--- config.mk ---
export PLATFORM = asap7
export DESIGN_NAME = get_r_stream_out_flat
export DESIGN_NICKNAME = d
export VERILOG_FILES = /design/src/rtl/get_r_stream_out_if.sv /design/src/rtl/get_r_stream_out.sv /design/src/flat_wrapper.sv
export SDC_FILE = /design/constraint.sdc
export NUM_CORES = 1
export LEC_CHECK = 0
export ABC_AREA = 0
export ABC_CLOCK_PERIOD_IN_PS = 385
export CORE_MARGIN = 2.5
export CORE_UTILIZATION = 47
export CORNER = TC
export CTS_CLUSTER_SIZE = 16
export DETAILED_ROUTE_END_ITERATION = 6
export DONT_BUFFER_PORTS = 1
export PLACE_DENSITY = 0.75
export SLEW_MARGIN = 20
export SYNTH_ARGS = -nofsm -noshare
export SYNTH_HDL_FRONTEND = slang
export SYNTH_SLANG_ARGS = --single-unit
--- constraint.sdc ---
# times in ps, capacitances in fF
create_clock -name I_sys_clk -period 385 [get_ports I_sys_clk]
set_input_delay 38.5 -clock I_sys_clk [delete_from_list [all_inputs] [get_ports I_sys_clk]]
set_output_delay 38.5 -clock I_sys_clk [all_outputs]
set_load 3 [all_outputs]
--- src/rtl/get_r_stream_out_if.sv ---
// Bus bundle for get_r_stream_out: parallel R-frame capture side and element stream side.
// The slave modport is the design's view; master is the producer/consumer view.
interface get_r_stream_out_if #(
  parameter int DATA_W = 24
);
  logic              I_frame_valid;
  logic              O_frame_ready;
  logic [DATA_W-1:0] I_R11;
  logic [DATA_W-1:0] I_R12;
  logic [DATA_W-1:0] I_R21;
  logic [DATA_W-1:0] I_R22;
  logic              O_r_valid;
  logic              I_r_ready;
  logic [DATA_W-1:0] O_r_data;
  logic [1:0]        O_r_idx;
  logic              O_r_last;
  logic              O_r_err;
  logic              O_overflow;

  modport slave (
    input  I_frame_valid, I_R11, I_R12, I_R21, I_R22, I_r_ready,
    output O_frame_ready, O_r_valid, O_r_data, O_r_idx, O_r_last, O_r_err, O_overflow
  );

  modport master (
    output I_frame_valid, I_R11, I_R12, I_R21, I_R22, I_r_ready,
    input  O_frame_ready, O_r_valid, O_r_data, O_r_idx, O_r_last, O_r_err, O_overflow
  );
endinterface

--- src/rtl/get_r_stream_out.sv ---
// Captures R = a*H frames into a small FIFO and streams R11,R12,R21,R22 one element per beat.
// Optional: define R_DIAG_CHECK_EN to flag frames that are not a scaled identity on O_r_err.
module get_r_stream_out #(
  parameter int                DATA_W     = 24,
  parameter int                FIFO_DEPTH = 2,
  parameter logic [DATA_W-1:0] DIAG_TOL   = 24'd16
) (
  input logic               I_sys_clk,
  input logic               I_sys_rst,
  get_r_stream_out_if.slave io_bus
);
  localparam int PTR_W = $clog2(FIFO_DEPTH);
  localparam int CNT_W = PTR_W + 1;

  typedef enum logic [2:0] {IDLE, SEND0, SEND1, SEND2, SEND3} state_t;

  state_t            r_state;
  state_t            w_next_state;
  logic [PTR_W-1:0]  r_wptr;
  logic [PTR_W-1:0]  r_rptr;
  logic [CNT_W-1:0]  r_count;
  logic              r_overflow;
  logic [DATA_W-1:0] r_mem [FIFO_DEPTH][4];

  logic              w_frame_ready;
  logic              w_valid;
  logic              w_push;
  logic              w_xfer;
  logic              w_pop;
  logic              w_last;
  logic              w_err;
  logic [1:0]        w_idx;
  logic [DATA_W-1:0] w_data;

  // Full blocks capture even when the last beat pops this cycle: no pass-through path.
  assign w_frame_ready = (r_count != CNT_W'(FIFO_DEPTH));
  assign w_valid       = (r_count != '0);
  assign w_push        = io_bus.I_frame_valid && w_frame_ready;
  assign w_xfer        = w_valid && io_bus.I_r_ready;
  assign w_pop         = w_xfer && (r_state == SEND3);

  always_ff @(posedge I_sys_clk) begin
    if (I_sys_rst) begin
      r_wptr     <= '0;
      r_rptr     <= '0;
      r_count    <= '0;
      r_overflow <= 1'b0;
    end else begin
      if (w_push) r_wptr <= r_wptr + PTR_W'(1);
      if (w_pop)  r_rptr <= r_rptr + PTR_W'(1);
      case ({w_push, w_pop})
        2'b10:   r_count <= r_count + CNT_W'(1);
        2'b01:   r_count <= r_count - CNT_W'(1);
        default: r_count <= r_count;
      endcase
      if (io_bus.I_frame_valid && !w_frame_ready) r_overflow <= 1'b1;
    end
  end

  always_ff @(posedge I_sys_clk) begin
    if (w_push) begin
      r_mem[r_wptr][0] <= io_bus.I_R11;
      r_mem[r_wptr][1] <= io_bus.I_R12;
      r_mem[r_wptr][2] <= io_bus.I_R21;
      r_mem[r_wptr][3] <= io_bus.I_R22;
    end
  end

  always_ff @(posedge I_sys_clk) begin
    if (I_sys_rst) r_state <= IDLE;
    else           r_state <= w_next_state;
  end

  // Leaving SEND3 goes straight to SEND0 when another frame is (or is just being) buffered.
  always_comb begin
    w_next_state = r_state;
    case (r_state)
      IDLE:    if (w_push) w_next_state = SEND0;
      SEND0:   if (w_xfer) w_next_state = SEND1;
      SEND1:   if (w_xfer) w_next_state = SEND2;
      SEND2:   if (w_xfer) w_next_state = SEND3;
      SEND3:   if (w_xfer) w_next_state = ((r_count > CNT_W'(1)) || w_push) ? SEND0 : IDLE;
      default: w_next_state = IDLE;
    endcase
  end

  always_comb begin
    w_idx  = 2'd0;
    w_last = 1'b0;
    case (r_state)
      SEND1:   w_idx = 2'd1;
      SEND2:   w_idx = 2'd2;
      SEND3:   begin
                 w_idx  = 2'd3;
                 w_last = 1'b1;
               end
      default: w_idx = 2'd0;
    endcase
    w_data = w_valid ? r_mem[r_rptr][w_idx] : '0;
  end

`ifdef R_DIAG_CHECK_EN
  logic [DATA_W-1:0] w_abs12;
  logic [DATA_W-1:0] w_abs21;
  logic              w_diag_err;
  logic              r_err_mem [FIFO_DEPTH];

  // Most-negative input stays at 2^(DATA_W-1) unsigned, so it always exceeds the tolerance.
  assign w_abs12    = io_bus.I_R12[DATA_W-1] ? (~io_bus.I_R12 + DATA_W'(1)) : io_bus.I_R12;
  assign w_abs21    = io_bus.I_R21[DATA_W-1] ? (~io_bus.I_R21 + DATA_W'(1)) : io_bus.I_R21;
  assign w_diag_err = (w_abs12 > DIAG_TOL) || (w_abs21 > DIAG_TOL) ||
                      (io_bus.I_R11 != io_bus.I_R22);

  always_ff @(posedge I_sys_clk) begin
    if (w_push) r_err_mem[r_wptr] <= w_diag_err;
  end

  assign w_err = w_valid && r_err_mem[r_rptr];
`else
  assign w_err = 1'b0;
`endif

  assign io_bus.O_frame_ready = w_frame_ready;
  assign io_bus.O_r_valid     = w_valid;
  assign io_bus.O_r_data      = w_data;
  assign io_bus.O_r_idx       = w_idx;
  assign io_bus.O_r_last      = w_last;
  assign io_bus.O_r_err       = w_err;
  assign io_bus.O_overflow    = r_overflow;
endmodule
--- src/flat_wrapper.sv ---
// flat-port wrapper written by rule: the top's interface ports become plain ports
module get_r_stream_out_flat 
#(
  parameter int                DATA_W     = 24,
  parameter int                FIFO_DEPTH = 2,
  parameter logic [DATA_W-1:0] DIAG_TOL   = 24'd16
)
  (I_sys_clk, I_sys_rst, io_bus_I_frame_valid, io_bus_I_R11, io_bus_I_R12, io_bus_I_R21, io_bus_I_R22, io_bus_I_r_ready, io_bus_O_frame_ready, io_bus_O_r_valid, io_bus_O_r_data, io_bus_O_r_idx, io_bus_O_r_last, io_bus_O_r_err, io_bus_O_overflow);
  get_r_stream_out_if #(.DATA_W(DATA_W)) io_bus_i ();
  input logic I_sys_clk;
  input logic I_sys_rst;
  input wire logic [$bits(io_bus_i.I_frame_valid)-1:0] io_bus_I_frame_valid;
  input wire logic [$bits(io_bus_i.I_R11)-1:0] io_bus_I_R11;
  input wire logic [$bits(io_bus_i.I_R12)-1:0] io_bus_I_R12;
  input wire logic [$bits(io_bus_i.I_R21)-1:0] io_bus_I_R21;
  input wire logic [$bits(io_bus_i.I_R22)-1:0] io_bus_I_R22;
  input wire logic [$bits(io_bus_i.I_r_ready)-1:0] io_bus_I_r_ready;
  output wire logic [$bits(io_bus_i.O_frame_ready)-1:0] io_bus_O_frame_ready;
  output wire logic [$bits(io_bus_i.O_r_valid)-1:0] io_bus_O_r_valid;
  output wire logic [$bits(io_bus_i.O_r_data)-1:0] io_bus_O_r_data;
  output wire logic [$bits(io_bus_i.O_r_idx)-1:0] io_bus_O_r_idx;
  output wire logic [$bits(io_bus_i.O_r_last)-1:0] io_bus_O_r_last;
  output wire logic [$bits(io_bus_i.O_r_err)-1:0] io_bus_O_r_err;
  output wire logic [$bits(io_bus_i.O_overflow)-1:0] io_bus_O_overflow;
  assign io_bus_i.I_frame_valid = io_bus_I_frame_valid;
  assign io_bus_i.I_R11 = io_bus_I_R11;
  assign io_bus_i.I_R12 = io_bus_I_R12;
  assign io_bus_i.I_R21 = io_bus_I_R21;
  assign io_bus_i.I_R22 = io_bus_I_R22;
  assign io_bus_i.I_r_ready = io_bus_I_r_ready;
  assign io_bus_O_frame_ready = io_bus_i.O_frame_ready;
  assign io_bus_O_r_valid = io_bus_i.O_r_valid;
  assign io_bus_O_r_data = io_bus_i.O_r_data;
  assign io_bus_O_r_idx = io_bus_i.O_r_idx;
  assign io_bus_O_r_last = io_bus_i.O_r_last;
  assign io_bus_O_r_err = io_bus_i.O_r_err;
  assign io_bus_O_overflow = io_bus_i.O_overflow;
  get_r_stream_out #(.DATA_W(DATA_W), .FIFO_DEPTH(FIFO_DEPTH), .DIAG_TOL(DIAG_TOL)) u_core (.I_sys_clk(I_sys_clk), .I_sys_rst(I_sys_rst), .io_bus(io_bus_i));
endmodule
---- After elaboration in Yosys (flattened, before gate mapping) ----
Memories as Yosys holds them, arrays and structs flattened. A register that Yosys moved wholly into a read port is not among the register bits.
Cells that the tools add are included.
storage, ports and cells
  memories kept ........................... 1
  bits in writable memories ............... 192
  bits of input ports ..................... 100
  register bits ........................... 8
  output and inout bits ................... 31
memories
  name          words  width  read ports  clocked after memory_dff  write ports  line                    RTL
  u_core.r_mem  2      96     1           1                         1            get_r_stream_out.sv:23  logic [DATA_W-1:0] r_mem [FIFO_DEPTH][4];
operators by class
  equal/unequal tests ..................... 12
  bitwise operators ....................... 1
  order comparisons ....................... 2
  $add $sub $neg .......................... 4
  reductions and logical operators ........ 10
  multiplexer cells ....................... 18
operator list
  kind                 number
  $mux 24              3
  $bmux 24 s2          1
  $mux 3               5
  $pmux 3 s5           1
  $ne 2x1->1 const B   5
  $eq 3x2->1 const B   2
  $mux 1               6
  $pmux 2 s3           1
  $reduce_and 5->1     1
  $logic_and 1x1->1    4
  $pmux 2 s2           1
  $reduce_bool 2->1    2
  $eq 3x1->1 const B   1
  $eq 3x3->1 const B   1
  $ge 3x3->1 const B   1
  $logic_not 3->1      1
  $not 2->3            1
  $add 1x1->1 const B  2
  $add 2x1->2 const B  1
  $eq 2x1->1 const B   1
  $eq 2x2->1 const B   1
  $gt 2x1->1 const B   1
  $ne 2x2->1 const B   1
  $sub 2x1->2 const B  1
  2 further kinds      2

---- Depth between registers and ports, before layout ----
Gate-level depths: netlist of run 1.
  depth in word-level cells ............... 7
  gate-level depth with buffers ........... 9
  depth with buffers taken out ............ 6

---- Worst setup path before layout of run 1 ----
OpenSTA, ideal clock, no wires.
  kind .................................... flip-flop to output port
  start ................................... reg u_core.r_state[0]
  end ..................................... out io_bus_O_r_data[22]
  path slack .............................. 92.2 ps
  data required time ...................... 346.5 ps
  stages on the path, launching flop included .. 9
  data arrival time ....................... 254.3 ps
  cell sequence ........................... DFFHQNx1 NAND2x2 OR2x6 BUFx12f INVx8 BUFx12f AO21x1 AO33x2 AO21x2
between the ends
  cells in the longest elaborated chain, start to end .. 7
  elaborated cells on any way between the ends .. 9
  those cells by class .................... eq/ne: 3; mux: 5; bitwise: 1
RTL lines
  what                                          line                    RTL
  start, declared                               get_r_stream_out.sv:17  state_t r_state;
  start signal, assigned                        get_r_stream_out.sv:71  else r_state <= w_next_state;
  $eq 3x3->1 or $eq 3x2->1 (tied branches)      get_r_stream_out.sv:90  case (r_state)
  $pmux 2 s3 *                                  get_r_stream_out.sv:90
  $not 2->3 (not written as such) *             get_r_stream_out.sv:99  w_data = w_valid ? r_mem[r_rptr][w_idx] : '0;
  $bmux 24 s2 *                                 get_r_stream_out.sv:99
  $mux 24 (not written as such) * (2 in a row)  get_r_stream_out.sv:99
  $mux 24 *                                     get_r_stream_out.sv:99
  end, declared                                 flat_wrapper.sv:20      output wire logic [$bits(io_bus_i.O_r_data)-1:0] io_bus_O_r_data;
Every way passes the cells marked *; elsewhere a longest branch is shown, timed or not. The select of a mux whose other input is x is not followed.

==> flow_metrics.tcl, run 1 <==
set metrics [dict create \
    r2r-end "u_core.r_mem[1][21]$_DFFE_PP_" \
    postLayoutSetupSlackWorst_ps -25.9 \
    drc_errors 0 \
    placed_cells 1137 \
    dieHeight_microns 22.1 \
    fin_skew_ps 8.57 \
    r2r_cells 7 \
    yosysTopAreaCell "DFFHQNx1" \
    io_buffers 0 \
    arrival_ps 372 \
    row_count 62 \
    synth-seq-cells 201 \
    vdd_ir_drop_max_mv 4.05 \
    clk_latency_ps 98 \
    globalRoute.totalOverflow 0 \
    drv_cap 0 \
    cellPowerDensity_nw_per_um2 11700 \
    fp.dieArea_sq_um 489 \
    cts_buffers 24 \
    setup_viol 24 \
    max_freq_ghz 2.43 \
    drive_gt1_share_pct 47.3 \
    design_area_sq_um 181 \
    path_class "reg2out" \
    power_switching_mw 0.597 \
    cts_tree "built" \
    leakage_nw 168 \
    dpl.hpwl_mm 2.14 \
    slew_headroom_pct 34.9 \
    async_flop_share_pct 0 \
    r2r_slack_ps 46 \
    p_int_mw 1.52 \
    vias 11500 \
    syn_area_per_cell_sq_um 0.127 \
    clock_power_share_pct 23.0 \
    core_sq_um 286 \
    drtAntennaViolNets 0 \
    ys_warn_count 1 \
    ys_top_cells_by_area "DFFHQNx1 (43%), AO21x1 (16%), NOR2x1 (12%), NAND2x1 (6.5%), OA21x2 (3.6%)" \
    routed_via_density 6.86 \
    synthCells 1082 \
    p_sw_share_pct 28.3 \
    wl_mm 3.74 \
    start_kind "flip-flop" \
    synth.distinct_cells 30 \
    fin_tns_setup_ps -518 \
    grt_max_degree 111 \
    nets 1634 \
    syn2layout_area_growth_pct 31.4 \
    first_iter_violations 266 \
    grt_pass1_wl_mm 5.19 \
    status "complete, but fails checks" \
    dr_wl_m3_mm 1.79 \
    worst_pin_slew_ps 208 \
    synth_top_area_share_pct 42.5 \
    antenna-diode-count 0 \
    wl_m4_microns 451 \
    grt_usage_pct 8.31 \
    min_path_type "in2reg" \
    initial_core_util_pct 48.2 \
    worstReg2RegStart "u_core.r_count[1]$_SDFFE_PP0P_" \
    place_congestion 0.554 \
    cts_max_level 1 \
    stdcell_count 1672 \
    synth_ff_type "DFFHQNx1" \
    p_comb_share_pct 31.8 \
    cts_num_sinks 201 \
    pin_count 131 \
    syn_nets 1182 \
    firstDrtPassIters 4 \
    grt_pass1_vias 9487 \
    slew_viol_final 0 \
    endpoint_kind "output pin" \
    final_cell_mix "BUFx2 (479), AO21x1 (242), DFFHQNx1 (197)" \
    wl_m2_mm 1.35 \
    timing.final.crit_share_pct 107 \
    clockRootBuffer "BUFx4" \
    final_util_pct 63.4 \
    clk_pin_slew_ps 16 \
    rsz0062_at_grt "yes" \
    hold_violations 0 \
    failed_checks "setup timing" \
    die_width_microns 22.1 \
    placed_area_sq_um 136 \
    path_max_fanout 22 \
    seq_area_frac_synth_pct 42.5 \
    fin_crit_ps 411 \
    final_common_cell "BUFx2" \
    p_seq_share_pct 45.1 \
    crit_path_end "io_bus_O_r_data[4]" \
    fin_hold_ws_ps 5.26 \
    clock_path_buffers 3 \
    wl_per_cell_microns 2.24 \
    netlist_area_sq_um 138 \
    required_ps 347 \
]
synth_stat cells (4+ instances only):
master      n
AND2x2     46
AND3x1      6
AO21x1    250
AO21x2     12
AO33x2     19
AOI21x1    15
BUFx2      43
BUFx3      22
BUFx4f     10
BUFx6f      5
DFFHQNx1  201
INVx1      52
NAND2x1   102
NOR2x1    194
OA211x2    30
OA21x2     48
OR3x1       7
XNOR2x2     4
flip-flops by register name, summed over array words and instances, names as in the netlist, named ones only:
name	count
u_core.r_count	2
u_core.r_rptr	1
u_core.r_state	3
u_core.r_wptr	1
u_core.r_mem	192
u_core.io_bus.O_overflow	1
power by group through the flow:
stage	Sequential [mW]	Clock, mW	Combinational [mW]
2_1_floorplan	0.962	0	0.427
3_3_place_gp	0.972	0	0.453
3_5_place_dp	0.973	0	0.456
4_1_cts	0.952	0.487	0.578
5_1_grt	0.961	0.509	0.702
6_report	0.954	0.487	0.672
through the flow:
step	power, mW	setup slack [ps]
2_1_floorplan	1.39	92.2
3_3_place_gp	1.42	47.5
3_5_place_dp	1.43	38.4
4_1_cts	2.02	-25.9
5_1_grt	2.17	-35.0
6_report	2.11	-25.9
final cells by class:
class / count / area [sq um]
fill: 1353 / 105
timing repair buffer: 506 / 40.8
sequential: 201 / 58.7
tie: 1 / 0.0437
tap: 124 / 3.62
inverter: 55 / 2.62
clock buffer: 40 / 5.69
multi-input combinational: 745 / 69.7
kinds of logic (layout without fill, tap and decap cells):
| kind of cell | Yosys count | in the layout | synth area share [%] |
|---|---|---|---|
| other | 1 | 1 | 0.0317 |
| XOR/XNOR | 5 | 5 | 0.582 |
| AO/OA/AOI/OAI | 377 | 377 | 26.4 |
| AND/OR/NAND/NOR | 360 | 363 | 23.0 |
| flip-flops | 201 | 201 | 42.5 |
| buffers and inverters | 138 | 601 | 7.46 |
per-layer routing:
| layer | part of all wire, % | vias to the layer above | track usage, % |
|---|---|---|---|
| M1 | - | 4511 | - |
| M2 | 36 | 6036 | 18.4 |
| M3 | 48 | 795 | 16.3 |
| M4 | 12 | 136 | 3.49 |
| M5 | 4.0 | 0 | 2.32 |
| M6 | 0 | 0 | 0 |
| M7 | 0 | - | 0 |
critical path, stage by stage, from the launching register on:
cell and delay [ps]:
DFFHQNx3 70, BUFx12f 26, BUFx16f 25, NAND2x1 10
OA211x2 38, OA21x2 27, AO33x2 41, AO21x2 30
worst min path at each step:
stage	from	to	slack, ps	cells past startpoint
final	io_bus_I_r_ready	u_core.r_state[0]$_SDFFE_PP0P_	5	4
after floorplan	io_bus_I_R22[10]	u_core.r_mem[1][10]$_DFFE_PP_	47	1
after CTS	io_bus_I_R11[20]	u_core.r_mem[0][92]$_DFFE_PP_	-57	1
after global routing	io_bus_I_r_ready	u_core.r_state[1]$_SDFFE_PP0P_	1	4
after global placement	io_bus_I_R12[5]	u_core.r_mem[1][53]$_DFFE_PP_	47	1
after detailed placement	io_bus_I_R12[5]	u_core.r_mem[1][53]$_DFFE_PP_	47	1
what timing repair did:
action / 4_1_cts / 5_1_grt
pin swaps: 1 / 10
gates resized for setup: 24 / 14
hold endpoints to repair: 201 / 133
setup buffers: 12 / 4
setup endpoints to repair: 24 / 24
gates cloned: 9 / 4
hold buffers: 240 / 226
(Power assumes the default switching activity.)
==> run 2, diff against run 1 <==
--- a/config.mk
+++ b/config.mk
@@ -7,6 +7,7 @@
 export LEC_CHECK = 0
 export ABC_AREA = 0
 export ABC_CLOCK_PERIOD_IN_PS = 385
+export CORE_ASPECT_RATIO = 1.1
 export CORE_MARGIN = 2.5
 export CORE_UTILIZATION = 47
 export CORNER = TC
==> run 2 against run 1 <==
  * The run still ends with setup timing unresolved
  * Critical endpoint is now io_bus_O_r_data[17]
  * Total power is 0.74% lower
  * Global-route usage is 0.19 points lower
  * Clock skew is 2.2 ps lower
  * Design area is 1.1% lower
  * Non-clock buffer count is 6 lower
==> flow_metrics.tcl, run 2 (synthesis gave the netlist of run 1 again) <==
set metrics [dict create \
    cts_num_sinks 201 \
    wl_per_cell_microns 2.19 \
    cts_tree "built" \
    placed_area_sq_um 136 \
    stdcell_count 1669 \
    arrival_ps 370 \
    placed_cells 1148 \
    antenna-diode-count 0 \
    rsz0062_at_grt "yes" \
    worstHoldEndpoint "u_core.r_mem[0][64]$_DFFE_PP_" \
    r2r_cells 7 \
    cellPowerDensity_nw_per_um2 11700 \
    die_width_microns 21.3 \
    clk_pin_slew_ps 16 \
    status "complete, but fails checks" \
    path_class "reg2out" \
    r2r_slack_ps 50 \
    min_path_type "in2reg" \
    grt_max_degree 71 \
    clockRootBuffer "BUFx4" \
    hold_violations 0 \
    path_max_fanout 16 \
    fp.dieArea_sq_um 490 \
    hold_path_depth 4 \
    worstReg2RegStart "u_core.r_count[1]$_SDFFE_PP0P_" \
    worst_pin_slew_ps 164 \
    max_freq_ghz 2.45 \
    vdd_ir_drop_max_mv 5.81 \
    vias 11400 \
    first_iter_violations 292 \
    required_ps 347 \
    grt_pass1_vias 9602 \
    globalRoute.totalOverflow 0 \
    nets 1627 \
    drive_gt1_share_pct 47.0 \
    cts_buffers 24 \
    cts_max_level 1 \
    top_regs "u_core.r_mem (192), u_core.r_state (3), u_core.r_count (2)" \
    routed_via_density 6.82 \
    setup_viol 24 \
    worstHoldStart "io_bus_I_R12[16]" \
    start_kind "flip-flop" \
    row_count 65 \
    drtAntennaViolNets 0 \
    pin_count 131 \
    core_sq_um 285 \
    clk_latency_ps 95 \
    slew_headroom_pct 48.7 \
    io_buffers 0 \
    leakage_nw 163 \
    slew_viol_final 0 \
    top_register "u_core.r_mem" \
    postLayoutSetupSlackWorst_ps -24.0 \
    firstDrtPassIters 4 \
    failed_checks "setup timing" \
    drc_errors 0 \
    dieHeight_microns 23.0 \
    syn2layout_area_growth_pct 30.0 \
    grt_usage_pct 8.12 \
    largest_register_ffs 192 \
    final_common_cell "BUFx2" \
    fin_skew_ps 6.36 \
    clock_path_buffers 3 \
    wl_mm 3.66 \
    r2r-end "u_core.r_mem[1][34]$_DFFE_PP_" \
    design_area_sq_um 179 \
    initial_core_util_pct 48.3 \
    power.total_mw 2.10 \
    endpoint_kind "output pin" \
    timing.final.crit_share_pct 106 \
    place_congestion 0.553 \
    grt_pass1_wl_mm 5.16 \
    final_cell_mix "BUFx2 (464), AO21x1 (241), DFFHQNx1 (197)" \
    drv_cap 0 \
    dpl.hpwl_mm 2.15 \
    fin_hold_ws_ps 3.19 \
    fin_crit_ps 409 \
]
==> run 2: cell count changes in the layout (fill, tap and decap cells not counted), sizes merged <==
cell  previous run  this run
BUF            546       538
AND3             9         8
==> run 2: final cells by class <==
type / count / area (sq um)
Sequential cell: 201 / 58.7
Inverter: 55 / 2.61
Multi-Input combinational cell: 744 / 69.6
Tap cell: 130 / 3.79
Clock buffer: 38 / 5.41
Tie cell: 1 / 0.0437
Fill cell: 1397 / 106
Timing Repair Buffer: 500 / 39.1
==> run 2: metrics by stage <==
| step | utilization (%) | worst slack, ps | setup TNS, ps |
|---|---|---|---|
| floorplan | - | 92.2 | 0 |
| global placement | 47.7 | 40.4 | 0 |
| detailed placement | 47.7 | 38.6 | 0 |
| CTS | 57.3 | -23.9 | -480 |
| global route | 62.8 | -35.7 | -711 |
| finish | 62.8 | -24.0 | -448 |
==> run 2: per-layer routing <==
layer | track usage [%] | routed length (microns) | part of all wire [%]
M5 | 3.14 | 145 | 4.0
M3 | 15.5 | 1750 | 48
M2 | 17.4 | 1330 | 36
M4 | 3.79 | 431 | 12
M6 | 0 | 2 | 0.055
M7 | 0 | 0 | 0
==> run 2: timing repair <==
item | CTS | global route
hold buffers | 244 | 212
gates cloned | 6 | 1
endpoints found under the hold margin | 201 | 125
pin swaps | 5 | 2
setup buffers | 19 | 1
endpoints found under the setup margin | 24 | 24
gates resized for setup | 41 | 6
==> run 2: report_power, final <==
| group | internal, mW | leakage [nW] | switching, mW | total (mW) |
|---|---|---|---|---|
| clock network | 0.256 | 7.01 | 0.211 | 0.467 |
| registers | 0.845 | 46.4 | 0.111 | 0.956 |
| logic | 0.401 | 110 | 0.273 | 0.675 |
| total | 1.50 | 163 | 0.595 | 2.10 |
==> run 2: critical path, cell delays in order (launching register included) <==
cell	delay (ps)
DFFHQNx3	70
BUFx6f	28
BUFx12f	25
NAND2x1	10
OA211x2	36
OA21x2	26
AO33x2	40
AO21x2	31
==> run 2: worst max-delay path by stage <==
stage | from | to | slack [ps] | cells past startpoint
after floorplan | u_core.r_state[0]$_SDFFE_PP0P_ | io_bus_O_r_data[22] | 92 | 8
after global placement | u_core.r_state[1]$_SDFFE_PP0P_ | io_bus_O_r_data[23] | 40 | 5
after detailed placement | u_core.r_state[1]$_SDFFE_PP0P_ | io_bus_O_r_data[23] | 39 | 5
after CTS | flip-flop | io_bus_O_r_data[4] | -24 | 7
after global routing | flip-flop | io_bus_O_r_data[18] | -36 | 7
final | flip-flop | io_bus_O_r_data[17] | -24 | 7
==> run 3, diff against run 2 <==
--- a/config.mk
+++ b/config.mk
@@ -8,7 +8,7 @@
 export ABC_AREA = 0
 export ABC_CLOCK_PERIOD_IN_PS = 385
 export CORE_ASPECT_RATIO = 1.1
-export CORE_MARGIN = 2.5
+export CORE_MARGIN = 1
 export CORE_UTILIZATION = 47
 export CORNER = TC
 export CTS_CLUSTER_SIZE = 16
==> run 3 against run 2 <==
  * The flow still finishes with violations (setup timing)
  * Sequential cell count is the same
  * Critical path depth unchanged
  * Fmax shrank 0.55%
  * Wire length fell by 2.7%
  * Critical path type unchanged
  * Highest routed layer is now M5
==> flow_metrics.tcl, run 3 (synthesis gave the netlist of run 1 again) <==
set metrics [dict create \
    drive_gt1_share_pct 47.5 \
    start_kind "flip-flop" \
    fin_crit_ps 411 \
    cts_buffers 25 \
    row_count 66 \
    initial_core_util_pct 47.6 \
    setup_viol 24 \
    core_sq_um 290 \
    syn2layout_area_growth_pct 32.0 \
    fp.dieArea_sq_um 366 \
    drtAntennaViolNets 0 \
    dieHeight_microns 20.0 \
    status "complete, but fails checks" \
    worst_pin_slew_ps 208 \
    grt_pass1_vias 9536 \
    cellPowerDensity_nw_per_um2 11800 \
    first_iter_violations 221 \
    endpoint_kind "output pin" \
    rsz0062_at_grt "yes" \
    vdd_ir_drop_max_mv 5.89 \
    globalRoute.totalOverflow 0 \
    largest_register_ffs 192 \
    cts_tree "built" \
    place_congestion 0.547 \
    max_freq_ghz 2.43 \
    n_fill_cell 1342 \
    clockRootBuffer "BUFx4" \
    failed_checks "setup timing" \
    cts_num_sinks 201 \
    placed_cells 1145 \
    die_width_microns 18.3 \
    firstDrtPassIters 4 \
    antenna-diode-count 0 \
    arrival_ps 373 \
    dpl.hpwl_mm 1.92 \
    clk_pin_slew_ps 17 \
    grt_pass1_wl_mm 4.97 \
    design_area_sq_um 182 \
    leakage_nw 168 \
    clk_latency_ps 97 \
    slew_viol_final 0 \
    drv_cap 0 \
    stdcell_count 1686 \
    cts_max_level 1 \
    final_common_cell "BUFx2" \
    nets 1637 \
    slew_headroom_pct 35.1 \
    timing.final.crit_share_pct 107 \
    wl_per_cell_microns 2.11 \
    io_buffers 0 \
    wl_mm 3.56 \
    grt_usage_pct 10.4 \
    path_class "reg2out" \
    fin_skew_ps 7.86 \
    required_ps 347 \
    min_path_type "in2reg" \
    vias 11500 \
    top_register "u_core.r_mem" \
    clock_path_buffers 3 \
    fin_tns_setup_ps -473 \
    path_max_fanout 5 \
    postLayoutSetupSlackWorst_ps -26.3 \
    routed_via_density 6.84 \
    pin_count 131 \
    drc_errors 0 \
    final_util_pct 62.8 \
    hold_violations 0 \
    placed_area_sq_um 136 \
    grt_max_degree 103 \
    final_cell_mix "BUFx2 (477), AO21x1 (242), DFFHQNx1 (198)" \
    top_regs "u_core.r_mem (192), u_core.r_state (3), u_core.r_count (2)" \
]
-- run 3: per-stage QoR --
step	hold slack (ps)	setup WS, ps	power, mW
6_report	5.84	-26.3	2.14
5_1_grt	0.893	-35.0	2.19
4_1_cts	-54.9	-20.1	2.04
3_5_place_dp	47.0	42.9	1.42
3_3_place_gp	46.9	45.7	1.42
2_1_floorplan	46.7	92.2	1.39
-- run 3: area by class of cell --
class | count | area [sq um] | area share [%]
Clock buffer | 43 | 5.95 | 3.27
Clock inverter | 1 | 0.350 | 0.192
Inverter | 55 | 2.62 | 1.44
Multi-Input combinational cell | 746 | 69.9 | 38.4
Sequential cell | 201 | 58.7 | 32.3
Tap cell | 132 | 3.85 | 2.12
Tie cell | 1 | 0.0437 | 0.0241
Timing Repair Buffer | 507 | 40.5 | 22.2
-- run 3: timing repair --
| item | in CTS | in global routing |
|---|---|---|
| pin swaps | 4 | 3 |
| gates cloned | 9 | 4 |
| endpoints found under the hold margin | 201 | 127 |
| gates resized for setup | 41 | 21 |
| setup endpoints to repair | 24 | 24 |
| setup buffers | 15 | 3 |
| hold buffers | 243 | 223 |
-- run 3: worst paths after layout --
check,startpoint,to,slack [ps],cells past startpoint
worst max-delay path,flip-flop,io_bus_O_r_data[18],-26,7
worst min-delay path,io_bus_I_r_ready,u_core.r_state[0]$_SDFFE_PP0P_,6,4
worst max register to register,u_core.r_count[1]$_SDFFE_PP0P_,u_core.r_mem[0][46]$_DFFE_PP_,51,7
worst min register to register,u_core.r_mem[0][9]$_DFFE_PP_,u_core.r_mem[0][9]$_DFFE_PP_,65,2
-- run 3: critical path, stage by stage, from the launching register on --
cell and delay, ps:
DFFHQNx3 75, BUFx6f 28, BUFx16f 23, NAND2x1 8
OA211x2 39, OA21x2 27, AO33x2 41, AO21x2 30
-- run 3: layer usage --
| layer | routed length, microns | track usage, % | vias up |
|---|---|---|---|
| M1 | - | - | 4521 |
| M6 | 0 | 0 | 0 |
| M4 | 390 | 3.62 | 134 |
| M2 | 1260 | 23.1 | 6109 |
| M3 | 1800 | 21.2 | 768 |
| M5 | 113 | 2.91 | 0 |
| M7 | 0 | 0 | - |
-- run 3: report_power, final --
group          leakage, nW  total [mW]  switching (mW)  internal, mW
Combinational          114       0.677           0.274         0.403
Sequential            46.3       0.954           0.110         0.844
Clock                 7.83       0.508           0.226         0.281
